**src/rtl/hazard_ctrl.sv**
```systemverilog
// hazard_ctrl: stall/bubble/flush/hold sequencing for the IF-ID-EX-MEM-WB pipeline.
// Define HAZARD_FORWARD_EN for EX operand forwarding; the default build interlocks only.
module hazard_ctrl #(
  parameter int REG_AW     = 2,
  parameter int MUL_CYCLES = 3
) (
  input  logic              clk,
  input  logic              reset_n,
  input  logic              id_valid,
  input  logic [3:0]        id_opcode,
  input  logic [REG_AW-1:0] id_rd,
  input  logic [REG_AW-1:0] id_rs1,
  input  logic [REG_AW-1:0] id_rs2,
  input  logic              ex_branch_taken,
  output logic              stall,
  output logic              bubble,
  output logic              flush,
  output logic              ex_hold,
  output logic [1:0]        fwd_a,
  output logic [1:0]        fwd_b
);

  typedef enum logic [1:0] {
    OP_LDA = 2'b00,
    OP_STA = 2'b01,
    OP_IMM = 2'b10,
    OP_BAF = 2'b11
  } op_class_e;

  localparam logic [3:0] MUL_LOAD = 4'(MUL_CYCLES - 1);

  op_class_e id_class;
  logic      id_writes;
  logic      id_rs2_used;
  logic      id_is_mul;
  logic      id_advance;
  logic      hazard;

  // Shadow slots: EX carries enough to forward, MEM/WB only the write target.
  logic              ex_v_q,   ex_v_d;
  logic [REG_AW-1:0] ex_rd_q,  ex_rd_d;
  logic              ex_wr_q,  ex_wr_d;
  logic              mem_v_q,  mem_v_d;
  logic [REG_AW-1:0] mem_rd_q, mem_rd_d;
  logic              mem_wr_q, mem_wr_d;
  logic              wb_v_q,   wb_v_d;
  logic [REG_AW-1:0] wb_rd_q,  wb_rd_d;
  logic              wb_wr_q,  wb_wr_d;
  logic [3:0]        mul_cnt_q, mul_cnt_d;

`ifdef HAZARD_FORWARD_EN
  logic              id_is_load;
  logic              ex_load_q, ex_load_d;
  logic [REG_AW-1:0] ex_rs1_q,  ex_rs1_d;
  logic [REG_AW-1:0] ex_rs2_q,  ex_rs2_d;
  logic              ex_rs2u_q, ex_rs2u_d;
`endif

  function automatic logic rd_hit(
    input logic              v,
    input logic              wr,
    input logic [REG_AW-1:0] rd,
    input logic [REG_AW-1:0] rs1,
    input logic [REG_AW-1:0] rs2,
    input logic              use2
  );
    return v && wr && ((rd == rs1) || (use2 && (rd == rs2)));
  endfunction

`ifdef HAZARD_FORWARD_EN
  function automatic logic [1:0] fwd_sel(
    input logic [REG_AW-1:0] src,
    input logic              src_used,
    input logic              m_v,
    input logic              m_wr,
    input logic [REG_AW-1:0] m_rd,
    input logic              w_v,
    input logic              w_wr,
    input logic [REG_AW-1:0] w_rd
  );
    logic [1:0] sel;
    sel = 2'b00;
    if (src_used) begin
      if (m_v && m_wr && (m_rd == src)) begin
        sel = 2'b01;
      end else if (w_v && w_wr && (w_rd == src)) begin
        sel = 2'b10;
      end
    end
    return sel;
  endfunction
`endif

  always_comb begin
    id_class    = op_class_e'(id_opcode[3:2]);
    id_writes   = (id_class == OP_LDA) || (id_class == OP_IMM);
    id_rs2_used = (id_class == OP_STA);
    id_is_mul   = (id_class == OP_IMM) && (id_opcode[1:0] == 2'b10);
`ifdef HAZARD_FORWARD_EN
    id_is_load  = (id_class == OP_LDA);
`endif
  end

  // With forwarding only a load still in EX cannot supply its result in time.
`ifdef HAZARD_FORWARD_EN
  assign hazard = id_valid &&
                  rd_hit(ex_v_q, ex_load_q, ex_rd_q, id_rs1, id_rs2, id_rs2_used);
  assign fwd_a  = fwd_sel(ex_rs1_q, ex_v_q, mem_v_q, mem_wr_q, mem_rd_q,
                          wb_v_q, wb_wr_q, wb_rd_q);
  assign fwd_b  = fwd_sel(ex_rs2_q, ex_v_q && ex_rs2u_q, mem_v_q, mem_wr_q, mem_rd_q,
                          wb_v_q, wb_wr_q, wb_rd_q);
`else
  assign hazard = id_valid &&
                  (rd_hit(ex_v_q,  ex_wr_q,  ex_rd_q,  id_rs1, id_rs2, id_rs2_used) ||
                   rd_hit(mem_v_q, mem_wr_q, mem_rd_q, id_rs1, id_rs2, id_rs2_used) ||
                   rd_hit(wb_v_q,  wb_wr_q,  wb_rd_q,  id_rs1, id_rs2, id_rs2_used));
  assign fwd_a  = 2'b00;
  assign fwd_b  = 2'b00;
`endif

  always_comb begin
    stall   = 1'b0;
    bubble  = 1'b0;
    flush   = 1'b0;
    ex_hold = 1'b0;
    if (mul_cnt_q != 4'd0) begin
      ex_hold = 1'b1;
      stall   = 1'b1;
    end else if (ex_branch_taken) begin
      flush  = 1'b1;
      bubble = 1'b1;
    end else if (hazard) begin
      stall  = 1'b1;
      bubble = 1'b1;
    end
  end

  assign id_advance = id_valid && !bubble;

  always_comb begin
    ex_v_d   = ex_v_q;
    ex_rd_d  = ex_rd_q;
    ex_wr_d  = ex_wr_q;
    mem_v_d  = ex_v_q;
    mem_rd_d = ex_rd_q;
    mem_wr_d = ex_wr_q;
    wb_v_d   = mem_v_q;
    wb_rd_d  = mem_rd_q;
    wb_wr_d  = mem_wr_q;
`ifdef HAZARD_FORWARD_EN
    ex_load_d = ex_load_q;
    ex_rs1_d  = ex_rs1_q;
    ex_rs2_d  = ex_rs2_q;
    ex_rs2u_d = ex_rs2u_q;
`endif
    mul_cnt_d = (mul_cnt_q != 4'd0) ? (mul_cnt_q - 4'd1) : 4'd0;

    if (ex_hold) begin
      mem_v_d  = 1'b0;
      mem_wr_d = 1'b0;
    end else begin
      ex_v_d  = id_advance;
      ex_rd_d = id_advance ? id_rd : '0;
      ex_wr_d = id_advance && id_writes;
`ifdef HAZARD_FORWARD_EN
      ex_load_d = id_advance && id_is_load;
      ex_rs1_d  = id_advance ? id_rs1 : '0;
      ex_rs2_d  = id_advance ? id_rs2 : '0;
      ex_rs2u_d = id_advance && id_rs2_used;
`endif
      if (id_advance && id_is_mul) begin
        mul_cnt_d = MUL_LOAD;
      end
    end
  end

  always_ff @(posedge clk) begin
    if (!reset_n) begin
      ex_v_q    <= 1'b0;
      ex_rd_q   <= '0;
      ex_wr_q   <= 1'b0;
      mem_v_q   <= 1'b0;
      mem_rd_q  <= '0;
      mem_wr_q  <= 1'b0;
      wb_v_q    <= 1'b0;
      wb_rd_q   <= '0;
      wb_wr_q   <= 1'b0;
      mul_cnt_q <= 4'd0;
`ifdef HAZARD_FORWARD_EN
      ex_load_q <= 1'b0;
      ex_rs1_q  <= '0;
      ex_rs2_q  <= '0;
      ex_rs2u_q <= 1'b0;
`endif
    end else begin
      ex_v_q    <= ex_v_d;
      ex_rd_q   <= ex_rd_d;
      ex_wr_q   <= ex_wr_d;
      mem_v_q   <= mem_v_d;
      mem_rd_q  <= mem_rd_d;
      mem_wr_q  <= mem_wr_d;
      wb_v_q    <= wb_v_d;
      wb_rd_q   <= wb_rd_d;
      wb_wr_q   <= wb_wr_d;
      mul_cnt_q <= mul_cnt_d;
`ifdef HAZARD_FORWARD_EN
      ex_load_q <= ex_load_d;
      ex_rs1_q  <= ex_rs1_d;
      ex_rs2_q  <= ex_rs2_d;
      ex_rs2u_q <= ex_rs2u_d;
`endif
    end
  end

endmodule

```
**config.mk**
```make
export PLATFORM = asap7
export DESIGN_NAME = hazard_ctrl
export DESIGN_NICKNAME = d
export VERILOG_FILES = /design/src/rtl/hazard_ctrl.sv
export SDC_FILE = /design/constraint.sdc
export NUM_CORES = 1
export LEC_CHECK = 0
export ABC_AREA = 1
export BUFFER_PORTS_ARGS = -buffer_cell BUFx2_ASAP7_75t_R
export CORE_MARGIN = 1.2
export CORE_UTILIZATION = 54
export CORNER = TC
export DETAILED_ROUTE_END_ITERATION = 16
export PLACE_DENSITY_LB_ADDON = 0.1
export SETUP_SLACK_MARGIN = 2.0
export SYNTH_ARGS = -nofsm -noshare
export SYNTH_HDL_FRONTEND = slang
export SYNTH_SLANG_ARGS = --single-unit
export TNS_END_PERCENT = 1
```
**constraint.sdc**
```tcl
# times in ps, capacitances in fF
create_clock -name clk -period 295 [get_ports clk]
set_clock_uncertainty 20 [all_clocks]
set_input_delay 29.5 -clock clk [delete_from_list [all_inputs] [get_ports clk]]
set_output_delay 29.5 -clock clk [all_outputs]
set_load 2 [all_outputs]
```
==> results by group, run 1 <==
Cells and area
  – Fill cell count: 127
  – Non-Filler Instances: 157
  – Share of layout cells above drive strength 1: 0.447
  – Sequential cell area: 4.67 um^2
  – Layout area overhead: 23.9%
  – Final #Nets: 138
  – Post-route cell area: 16.2 um^2
  – Ant diodes: 0
  – Area of the multi-input gates: 7.52 um^2

Synthesis
  – Sequential cell area fraction in the yosys report: 0.357
  – Synthesized instance count: 96
  – Top_reg_cell synth: DFFHQNx1
  – Post-Syn Area: 13.1 um^2
  – Post-synthesis cell type count: 27
  – Syn_area_per_cell: 0.136 um^2
  – Fraction of registers with async set/reset: 0
  – Ys Warns: 1
  – Register bit total from synthesis: 16

STA
  – Hold Fails Final Rpt: 0
  – Slew headroom: 0.832
  – Final WS setup: -26.8 ps
  – Max-slew violation count: 0
  – Tmin final: 322 ps
  – Final setup viols: 5
  – Final cycle utilization of the critical path: 1.09
  – Fin Setup TNS: -59.4 ps
  – F_max: 3110 MHz
  – RSZ-0062 raised after global routing: true
  – Worst Tran Pin Value: 53.8 ps

Route
  – Drt wl/cell: 1.25 um
  – Drt drc: 0
  – Vias: 832
  – ANT nets after route: 0
  – Vias per cell: 5.30
  – Routed wl M3: 99 um
  – Wl on M2: 67 um
  – Drt total wl: 197 um
  – Drt first pass iters: 1
  – Top Layer Used: M5
  – WL M4: 17 um
  – 1st-iter DRT viols: 0

Pwr
  – Clock share of power: 0.237
  – Peak supply drop: 0.00334 V
  – Pint: 0.110 mW
  – Switching Power: 0.0492 mW
  – Pwr dens: 9840 mW/mm^2
  – Sw Share: 0.308
  – Combinational power share: 0.303
  – Seq pwr share: 0.460
  – Leakage: 13.3 nW

Floorplanning
  – Core Area: 22.3 um^2
  – I/O pins: 22
  – Site Rows: 17
  – Die height: 7.32 um
  – Die Span X: 7.32 um
  – Die Area: 53.6 um^2
  – Initial Utilization: 0.586

Place
  – Pre-CTS setup slack: 13.9 ps
  – # port buffers: 17
  – Post-DP HPWL: 156 um
  – DP Area: 15.0 um^2
  – Dpl cells: 144
  – GPL Wtd Cong: 0.474

Min path
  – HP Class: input pin to flop
  – Hold Path Origin: id_opcode[1]
  – Hold Crit Depth: 4
  – Worst Hold Endpoint: mul_cnt_q[1]$_SDFF_PN0_

Clocking
  – CTS H-Tree Depth: 1
  – Clock latency on the worst-skew pair: 44 ps
  – TritonCTS Buffers: 3
  – Root Driver: BUFx2
  – Clock Sinks: 16
  – CTS tree: built
  – Clock transition at path regs: 29 ps
  – CTS max path bufs: 2

Setup path
  – Worst reg2reg endpoint: ex_wr_q$_SDFFE_PN0N_
  – Crit end category: primary output
  – Crit-path max FO: 3
  – CP Launch Type: flop
  – Arrival time of the worst setup path: 272 ps
  – Worst r2r path cells: 11
  – Reg2reg start: ex_rd_q[0]$_SDFFE_PN0N_
  – WS Path Type: flop to primary output
  – Critical path required time: 246 ps
  – R2r setup slk: -4 ps

GRT
  – Number of global-route vias before repair: 873
  – Total track usage: 0.0497
  – Wire length of the first global-routing pass: 333 um
  – Largest net degree at the start of global routing: 10
  – GR Overflow Total: 0

Run
  – Max-cap viol count: 0

Run status
  – Failing checks: setup timing
  – Outcome: finished, violations left
## layout make-up
cell class / count / area share
Inverter: 9 / 0.0279
Sequential cell: 16 / 0.288
Timing Repair Buffer: 26 / 0.127
Multi-Input combinational cell: 64 / 0.464
Clock buffer: 4 / 0.0207
Tie cell: 4 / 0.0108
Tap cell: 34 / 0.0612
## power groups by stage
| stage | registers (mW) | logic [mW] | clock network [mW] |
|---|---|---|---|
| global placement | 0.0763 | 0.0447 | 0 |
| CTS | 0.0733 | 0.0484 | 0.0377 |
| finish | 0.0734 | 0.0483 | 0.0378 |
| floorplan | 0.0760 | 0.0364 | 0 |
| global route | 0.0736 | 0.0508 | 0.0396 |
| detailed placement | 0.0763 | 0.0448 | 0 |
## timing repair
action / 4_1_cts / 5_1_grt
setup endpoints to repair: 2 / 2
pin swaps: 7 / 6
hold endpoints to repair: 8 / 0
resized for setup: 4 / 0
setup buffers: 3 / 2
cloned: 0 / 0
hold buffers: 4 / 0
## critical path, stage by stage (launching register included)
cell and delay, ps:
DFFHQNx1 69, XOR2x2 36, NAND2x1 13, OAI21x1 13, NAND2x1 20, NAND3x2 14
AND2x4 21, OA21x2 24, BUFx6f 17
## cells in the final DEF, fill, tap and decap left out
cell type | netlist | routed
AND2x2 | 3 | 2
AND2x4 | 1 | 2
AND3x1 | 5 | 5
AO21x1 | 3 | 3
AO22x2 | 2 | 2
AO32x1 | 1 | 1
AOI21x1 | 2 | 2
BUFx2 | 5 | 22
BUFx3 | 1 | 6
BUFx4f | 0 | 1
BUFx6f | 0 | 1
DFFHQNx1 | 16 | 16
INVx1 | 6 | 6
INVx2 | 2 | 2
INVx3 | 1 | 1
NAND2x1 | 11 | 11
NAND2x2 | 1 | 1
NAND3x1 | 1 | 1
NAND3x2 | 1 | 1
NOR2x1 | 13 | 13
NOR3x2 | 1 | 1
OA211x2 | 1 | 1
OA21x2 | 2 | 2
OAI21x1 | 3 | 3
OR2x2 | 1 | 1
TIELOx1 | 1 | 4
XNOR2x2 | 3 | 3
XOR2x1 | 3 | 3
XOR2x2 | 6 | 6
## logic make-up (layout without fill, tap and decap cells)
logic type                after synthesis  count (layout)  synth area share
other                                   1               4           0.00334
xor gates and xnor gates               12              12             0.151
and+or+nand+nor                        38              38             0.300
AOI/OAI and AO/OA                      14              14             0.120
DFF                                    16              16             0.357
buffers and inverters                  15              39            0.0691
## worst max-delay path by stage
| stage | endpoint | start | slack [ps] |
|---|---|---|---|
| 6_report | bubble | ex_rd_q[0]$_SDFFE_PN0N_ | -27 |
| 5_1_grt | bubble | ex_rd_q[0]$_SDFFE_PN0N_ | -38 |
| 2_1_floorplan | bubble | ex_rd_q[0]$_SDFFE_PN0N_ | 39 |
| 3_3_place_gp | bubble | ex_rd_q[0]$_SDFFE_PN0N_ | 17 |
| 3_5_place_dp | bubble | ex_rd_q[0]$_SDFFE_PN0N_ | 14 |
| 4_1_cts | bubble | ex_rd_q[0]$_SDFFE_PN0N_ | -27 |
## Yosys cell counts (2+ instances only)
cell type  count  area share
AND2x2         3       0.020
AND3x1         5       0.033
AO21x1         3       0.020
AO22x2         2       0.022
AOI21x1        2       0.018
BUFx2          5       0.028
DFFHQNx1      16        0.36
INVx1          6       0.020
INVx2          2      0.0089
NAND2x1       11       0.074
NOR2x1        13       0.087
OA21x2         2       0.016
OAI21x1        3       0.027
XNOR2x2        3       0.037
XOR2x1         3       0.040
XOR2x2         6       0.074
## layer usage
metal  global-route usage  vias to the layer above
M5                 0.0215                        0
M4                 0.0225                       15
M7                      0                        -
M1                      -                      342
M3                  0.109                       32
M6                      0                        0
M2                 0.0885                      443
## state kept, by name, summed over array words and instances, names as in the netlist
| register | count |
|---|---|
| mul_cnt_q | 4 |
| ex_rd_q | 2 |
| mem_rd_q | 2 |
| wb_rd_q | 2 |
| ex_v_q | 1 |
| ex_wr_q | 1 |
| mem_v_q | 1 |
| mem_wr_q | 1 |
| wb_v_q | 1 |
| wb_wr_q | 1 |
## metrics by stage
step	utilization	hold slack (ps)	power, mW
5_1_grt	0.726	7.69	0.164
4_1_cts	0.718	7.82	0.159
3_3_place_gp	0.672	34.9	0.121
2_1_floorplan	-	25.0	0.112
6_report	0.726	7.04	0.159
3_5_place_dp	0.672	35.6	0.121
(Power assumes the default switching activity.)
==> run 2, diff against run 1 <==
CAP_MARGIN = 25   (was not set)
clock period = 345 ps   (was 295 ps; I/O delays follow)
==> run 2 against run 1 <==
The run now ends clean. Design area is 2.5% lower. Worst setup slack gained 38 ps. First-iteration DRC count increased by 10. Combinational power down 15%. Non-clock buffer count is 5 lower. Largest cell class unchanged.
==> results by group, run 2 (same netlist as run 1, synthesis figures left out) <==
STA
  – Final setup viols: 0
  – Slew headroom: 0.827
  – F_max: 3000 MHz
  – WHS: 4.18 ps
  – Final cycle utilization of the critical path: 0.968
  – RSZ-0062 raised after global routing: true
  – Tmin final: 334 ps
  – Hold Fails Final Rpt: 0
  – Max-slew violation count: 0
  – Fin Setup TNS: 0 ps
  – Worst Tran Pin Value: 55.5 ps

Setup path
  – Reg2reg start: wb_rd_q[0]$_SDFF_PN0_
  – Top Family by Delay on Critical Path: simple AND/OR/NAND/NOR gates
  – Worst reg2reg endpoint: mul_cnt_q[1]$_SDFF_PN0_
  – WS Path Type: flop to primary output
  – Crit path capture: bubble
  – Critical path's slowest cell: DFFHQNx1
  – Crit path launch: wb_rd_q[0]$_SDFF_PN0_
  – Arrival time of the worst setup path: 279 ps
  – CP Launch Type: flop
  – Critical-path cell list: XOR2x2, NAND2x1, OAI21x1, NAND2x1, NAND3x2, AND2x4, OA21x2, BUFx6f
  – CP Buf/Inv Count: 1
  – Slowest stage delay, CP: 65 ps
  – Critical path depth in cells: 8
  – Critical path required time: 291 ps
  – Crit-path max FO: 2
  – R2r setup slk: 94 ps
  – Crit end category: primary output
  – Worst r2r path cells: 8
  – Crit path top cell by count: NAND2x1

GRT
  – Largest net degree at the start of global routing: 10
  – Number of global-route vias before repair: 849
  – GR Overflow Total: 0
  – Wire length of the first global-routing pass: 340 um
  – Total track usage: 0.0527

Clocking
  – Clock Sinks: 16
  – Clock latency on the worst-skew pair: 45 ps
  – Root Driver: BUFx2
  – CTS max path bufs: 2
  – CTS tree: built
  – CTS H-Tree Depth: 1
  – TritonCTS Buffers: 3
  – Clock transition at path regs: 29 ps

Pwr
  – Switching Power: 0.0418 mW
  – Clock share of power: 0.235
  – Sw Share: 0.308
  – Leakage: 12.6 nW
  – Combinational power share: 0.303
  – Seq pwr share: 0.462
  – Peak supply drop: 0.00312 V
  – Pwr dens: 8590 mW/mm^2
  – Pint: 0.0938 mW

Cells and area
  – Fill cell count: 143
  – Most common cell after layout, fill and taps aside: BUFx2
  – Commonest cells after routing, fill and taps aside: BUFx2 (20), DFFHQNx1 (16), NOR2x1 (13)
  – Non-Filler Instances: 152
  – Share of layout cells above drive strength 1: 0.424
  – Max reg flops: 4
  – Final #Nets: 133
  – Largest Register: mul_cnt_q
  – Sequential cell area: 4.67 um^2
  – Layout area overhead: 20.7%
  – Ant diodes: 0
  – Area of the multi-input gates: 7.52 um^2

Floorplanning
  – Site Rows: 17
  – Core Area: 22.3 um^2
  – Initial Utilization: 0.586
  – I/O pins: 22
  – Die Area: 53.6 um^2
  – Die Span X: 7.32 um
  – Die height: 7.32 um

Route
  – 1st-iter DRT viols: 10
  – Vias per cell: 5.25
  – Drt first pass iters: 2
  – Drt total wl: 198 um
  – Drt wl/cell: 1.30 um
  – Vias: 798
  – ANT nets after route: 0
  – Drt drc: 0

Min path
  – HP Class: input pin to flop

Place
  – # port buffers: 17
  – Dpl cells: 144
  – GPL Wtd Cong: 0.478
  – Post-DP HPWL: 163 um

Run status
  – Outcome: completed

Run
  – Max-cap viol count: 0
==> run 2: changes by cell type in the layout (fill, tap and decap cells not counted), sizes merged <==
cell / previous run / this run
BUF: 30 / 25
==> run 2: how the worst min path moves through the flow <==
stage                       startpoint                       to  slack, ps  cells past startpoint
floorplan                 id_opcode[2]     ex_wr_q$_SDFFE_PN0N_         30                      3
global placement    mem_v_q$_SDFF_PP0_        wb_v_q$_SDFF_PN0_         35                      1
detailed placement  mem_v_q$_SDFF_PP0_        wb_v_q$_SDFF_PN0_         36                      1
CTS                           id_rd[1]  ex_rd_q[1]$_SDFFE_PN0N_          3                      3
global route                  id_rd[1]  ex_rd_q[1]$_SDFFE_PN0N_        0.5                      3
finish                        id_rd[1]  ex_rd_q[1]$_SDFFE_PN0N_          4                      3
==> run 2: cell type report <==
class                   count  share of cell area
repair buffers             21               0.104
clock buffers               4              0.0212
multi-input cells          64               0.476
well taps                  34              0.0628
tie cells                   4              0.0111
flip-flops and latches     16               0.295
inverters                   9              0.0286
==> run 2: worst register-to-register path, stage delays in order, from the launching register on <==
cell	delay [ps]
DFFHQNx1	65
XOR2x2	33
NAND2x1	16
OAI21x1	14
NAND2x1	22
NAND3x2	18
NOR3x2	21
NAND3x1	14
AOI21x1	13
==> run 2: stage by stage <==
stage | instance area, um^2 | utilization | worst slack (ps) | power (mW)
after floorplan | 13.2 | - | 84.2 | 0.0961
after global placement | 15.0 | 0.672 | 61.8 | 0.103
after detailed placement | 15.0 | 0.672 | 58.9 | 0.104
after CTS | 15.5 | 0.693 | 5.22 | 0.134
after global routing | 15.8 | 0.708 | 0.00164 | 0.141
final | 15.8 | 0.708 | 11.1 | 0.136
==> run 2: what timing repair did <==
action / CTS / global route
endpoints found under the hold margin: 5 / 0
gates resized for setup: 0 / 4
setup buffers: 0 / 2
hold buffers: 2 / 0
endpoints found under the setup margin: 0 / 2
==> run 2: per-layer routing <==
layer  part of all wire  GRT usage  wire length, um  vias up
M1                    -          -                -      332
M2                 0.33     0.0888               66      419
M3                 0.50      0.109               99       29
M4                0.066     0.0282               13       18
M5                0.091     0.0330               18        0
M6                    0          0                0        0
M7                    0          0                0        -
==> run 2: power groups by stage <==
stage	clock, mW	combinational (mW)	sequential [mW]
3_3_place_gp	0	0.0382	0.0652
3_5_place_dp	0	0.0386	0.0653
5_1_grt	0.0349	0.0431	0.0630
6_report	0.0318	0.0411	0.0627
2_1_floorplan	0	0.0311	0.0650
4_1_cts	0.0323	0.0391	0.0628
